==> config.mk <==
export PLATFORM = asap7
export DESIGN_NAME = ahb_matrix_output_arbiter
export DESIGN_NICKNAME = d
export VERILOG_FILES = /design/src/rtl/ahb_matrix_pkg.sv /design/src/rtl/ahb_rr_pick.sv /design/src/rtl/ahb_matrix_output_arbiter.sv
export SDC_FILE = /design/constraint.sdc
export NUM_CORES = 1
export LEC_CHECK = 0
export ABC_AREA = 1
export CELL_PAD_IN_SITES_DETAIL_PLACEMENT = 1
export CELL_PAD_IN_SITES_GLOBAL_PLACEMENT = 2
export CORE_UTILIZATION = 40
export CORNER = WC
export DETAILED_ROUTE_END_ITERATION = 16
export DONT_BUFFER_PORTS = 1
export HOLD_SLACK_MARGIN = 8.0
export PLACE_DENSITY_LB_ADDON = 0.08
export SKIP_CTS_REPAIR_TIMING = 1
export SYNTH_ARGS = -nofsm -noshare
export SYNTH_HDL_FRONTEND = slang
export SYNTH_SLANG_ARGS = --single-unit
export TNS_END_PERCENT = 100
==> constraint.sdc <==
# times in ps, capacitances in fF
create_clock -name HCLK -period 789 [get_ports HCLK]
set_clock_uncertainty 15 [all_clocks]
set_input_delay 197.25 -clock HCLK [delete_from_list [all_inputs] [get_ports HCLK]]
set_output_delay 197.25 -clock HCLK [all_outputs]
set_load 5 [all_outputs]
==> src/rtl/ahb_matrix_pkg.sv <==
// ahb_matrix_pkg: shared HTRANS encodings, port-count bounds and index-width helper
package ahb_matrix_pkg;
    localparam logic [1:0] TRANS_IDLE   = 2'b00;
    localparam logic [1:0] TRANS_BUSY   = 2'b01;
    localparam logic [1:0] TRANS_NONSEQ = 2'b10;
    localparam logic [1:0] TRANS_SEQ    = 2'b11;
    localparam int NUM_PORTS_MIN = 2;
    localparam int NUM_PORTS_MAX = 16;
    function automatic int idx_w(input int n);
        return (n < 2) ? 1 : $clog2(n);
    endfunction
endpackage

==> src/rtl/ahb_rr_pick.sv <==
// ahb_rr_pick: combinational rotate-priority pick, scanning from i_start+1 and ending at i_start
module ahb_rr_pick #(
    parameter int N = 4,
    parameter int W = 2
) (
    input  logic [N-1:0] i_req,
    input  logic [W-1:0] i_start,
    output logic [W-1:0] o_idx,
    output logic         o_found
);
    // walk from farthest to nearest so the nearest requester after i_start wins
    always_comb begin
        int j;
        j = 0;
        o_idx = i_start;
        o_found = 1'b0;
        for (int k = N; k >= 1; k--) begin
            j = int'(i_start) + k;
            if (j >= N) j = j - N;
            if (i_req[j]) begin
                o_idx = W'(j);
                o_found = 1'b1;
            end
        end
    end
endmodule

==> src/rtl/ahb_matrix_output_arbiter.sv <==
// ahb_matrix_output_arbiter: round-robin owner/data-phase tracking for one bus-matrix output port
module ahb_matrix_output_arbiter
    import ahb_matrix_pkg::*;
#(
    parameter int NUM_PORTS = 4,
    parameter int PORT_W = idx_w(NUM_PORTS)
) (
    input  logic                   HCLK,
    input  logic                   HRESETn,
    input  logic [NUM_PORTS-1:0]   sel_op,
    input  logic [2*NUM_PORTS-1:0] trans_op,
    input  logic [NUM_PORTS-1:0]   mastlock_op,
    input  logic                   HREADYM,
    output logic [PORT_W-1:0]      addr_in_port,
    output logic                   no_port,
    output logic [NUM_PORTS-1:0]   active_op,
    output logic [PORT_W-1:0]      data_in_port,
    output logic                   data_valid
);
    logic [PORT_W-1:0] r_addr;
    logic              r_no_port;
    logic [PORT_W-1:0] r_data;
    logic              r_data_valid;
    logic              w_own_sel;
    logic              w_own_lock;
    logic [1:0]        w_own_trans;
    logic              w_hold;
    logic [PORT_W-1:0] w_pick_idx;
    logic              w_pick_found;

    // select the current owner's request signals without out-of-range indexing
    always_comb begin
        w_own_sel = 1'b0;
        w_own_lock = 1'b0;
        w_own_trans = TRANS_IDLE;
        for (int i = 0; i < NUM_PORTS; i++) begin
            if (r_addr == PORT_W'(i)) begin
                w_own_sel = sel_op[i];
                w_own_lock = mastlock_op[i];
                w_own_trans = trans_op[2*i +: 2];
            end
        end
    end

    assign w_hold = ~r_no_port & w_own_sel &
                    ((w_own_trans == TRANS_BUSY) | (w_own_trans == TRANS_SEQ) | w_own_lock);

    ahb_rr_pick #(.N(NUM_PORTS), .W(PORT_W)) u_pick (
        .i_req   (sel_op),
        .i_start (r_addr),
        .o_idx   (w_pick_idx),
        .o_found (w_pick_found)
    );

    // address and data phase ownership advance only when the MI accepts a transfer
    always_ff @(posedge HCLK or negedge HRESETn) begin
        if (!HRESETn) begin
            r_addr <= '0;
            r_no_port <= 1'b1;
            r_data <= '0;
            r_data_valid <= 1'b0;
        end else if (HREADYM) begin
            r_data <= r_addr;
            r_data_valid <= ~r_no_port & (w_own_trans != TRANS_IDLE);
            if (!w_hold) begin
                r_addr <= w_pick_found ? w_pick_idx : r_addr;
                r_no_port <= ~w_pick_found;
            end
        end
    end

    // one-hot owner indication decoded from registered state only
    always_comb begin
        active_op = '0;
        for (int i = 0; i < NUM_PORTS; i++) active_op[i] = ~r_no_port & (r_addr == PORT_W'(i));
    end

    assign addr_in_port = r_addr;
    assign no_port = r_no_port;
    assign data_in_port = r_data;
    assign data_valid = r_data_valid;
endmodule

==> run metrics <==
outcome completed; count of different cell masters after synthesis 24; Net Sw Frac 59.2%; most frequent cells in the layout NAND2x1 (16), NOR2x1 (14), OAI21x1 (13); Die W 7.66 µm; area share of fa/ha/maj cells after synthesis 0%; effective utilization at floorplan a little over two fifths; top cell type's share of synthesized area 17.7%; total negative slack 0 ps; M3 Resource Use GR 11.5%; Final Hold Viols 0; Reg power frac 17.9%; fillcell total 225; xor and xnor area share after synthesis 2.61%; pre-CTS setup slack 222 ps; H-tree depth 1; fmax 1600 MHz; Placed Area between 10 and 15 µm²; via count 839; Clk pwr share approximately 5.2%; design area approximately 14 µm²; Static Leak 0.115 µW; Avg WL per Cell about 1.6 µm; sequential share of the synthesized area between 10% and 20%; Via density between 5 and 6; fin. max-slew vios 0; Final Setup Violations 0; cell count after synthesis roughly 110; CTS Buf Count 3; Synth Warn # 1; Req. time, crit path 577 ps; vias in the first global route 903; Worst Hold Class in2async; Initial DRC Count 9; CTS Sinks 6; post-synth top area cell DFFASRHQNx1; die height 7.66 µm; Power Total 104 µW; first-pass GRT wire length around 410 µm; post-route minimum period 624 ps; synthesized area roughly 13 µm²; port bufs 0; fin util 45.1%; global-route M4 utilization 1.84%; Routed Antenna Nets 0; largest family of logic cells by synthesized area simple AND/OR/NAND/NOR gates; CTS max path bufs 2; Switch Pwr 61.4 µW; num rows 20; slew of the pin with the lowest slew margin 231 ps; PwrDens approximately 7600 mW/mm²; CTS tree done; reg2reg path depth 8; layout cell share with drive strength beyond 1 20.5%; commonest non-fill, non-tap cell in the layout NAND2x1; routed wl M4 about 19 µm; nets@finish 133; largest net degree at the start of global routing 15; M2 Wirelength 81 µm; PnR worst setup slack 165 ps; core area 30.3 µm²; M2 Use GR 10.0%; CTS clk-pin slew, worst paths 19 ps; Max FO, Critical Path 12; Comb power frac between 70% and 80%; VDD IR max 2.96 mV; I/O pins 29; worst skew pair latency 52 ps; M3 wire length between 100 and 150 µm; drt total wl 238 µm; ranking of synthesized cells by area DFFASRHQNx1 (18%), OAI21x1 (12%), NAND2x1 (11%); syn_area_per_cell 0.119 µm²; RSZ-0062 raised after global routing false; Area Growth Syn to Fin 6.71%; startpoint types flop; # DRC 0; gp weighted congestion around 0.48; Slew HR 27.9%; Crit path arrival time 412 ps; simple-gate share of the synthesized area 39.8%; CP endpoint kind output pin; Yosys reg bits 6; total gr overflow 0; Compound-Gate Fraction of Synth Area 27.4%; most used routing layer M3; die area 58.7 µm²; Overall Global Routing Usage 5.47%; Final Cycle Share about 79%; dpl hpwl 209 µm; Ant. Diodes 0; P_int 42.2 µW; Root Buffer BUFx2; CP Class reg2out; max-cap viol count 0; Pre-Repair DR Iteration Count 3
through the flow:
stage	hold slack, ps	std cells
2_1_floorplan	93.9	113
3_3_place_gp	96.2	149
3_5_place_dp	96.2	149
4_1_cts	81.0	152
5_1_grt	77.4	152
6_report	81.4	152
state kept, by name (all words and copies together) (netlist names):
| signal | cells |
|---|---|
| no_port | 1 |
| data_in_port | 2 |
| data_valid | 1 |
| addr_in_port | 2 |
metal layers:
metal  up-vias  share of wire [%]
M1         345                  -
M2         436                 34
M3          38                 50
M4          20                8.0
M5           0                7.1
M6           0                  0
M7           -                  0
final cells by class:
cell class,instances,area [µm²],area share [%]
clock buffers,3,0.219,1.60
repair buffers,1,0.0729,0.532
multi-input cells,82,8.95,65.4
well taps,40,1.17,8.52
inverters,14,0.744,5.43
flip-flops and latches,6,2.27,16.6
tie cells,6,0.262,1.92
kinds of logic (layout without fill, tap and decap cells):
family	Yosys count	in the layout
compound gates	30	30
xor+xnor	2	2
buf+inv	19	18
flops	6	6
other cells	1	6
simple gates	50	50
worst paths after layout:
kind,startpoint,endpoint,slack [ps]
max,addr_in_port[1],active_op[2],165
min,HRESETn,no_port,81
max reg2reg,addr_in_port[0],addr_in_port[0],252
min reg2reg,data_in_port[1],data_in_port[1],96
max in group asynchronous,HRESETn,no_port,644
min in group HCLK,data_in_port[1],data_in_port[1],96
power groups by stage:
| stage | registers [µW] | logic (µW) | clock network [µW] |
|---|---|---|---|
| 2_1_floorplan | 13.3 | 85.4 | 0 |
| 3_3_place_gp | 18.7 | 80.2 | 0 |
| 3_5_place_dp | 18.8 | 80.7 | 0 |
| 4_1_cts | 18.6 | 80.7 | 5.44 |
| 5_1_grt | 19.1 | 84.2 | 5.82 |
| 6_report | 18.5 | 79.7 | 5.40 |
cell usage after synthesis, drive strengths merged:
library cell	instances
OA21	1
OAI21	13
NOR2	16
OR3	1
DFFASRHQN	6
AO21	4
AOI21	7
AOI22	5
XOR2	1
INV	14
NAND3	2
AND3	2
BUF	5
TIEHI	1
NAND2	23
XNOR2	1
AND2	6
critical path: stages (launching register included):
cell	delay, ps
DFFASRHQNx1	177
INVx3	91
AND3x1	89
Note: power is estimated with default switching activity, not from simulation.
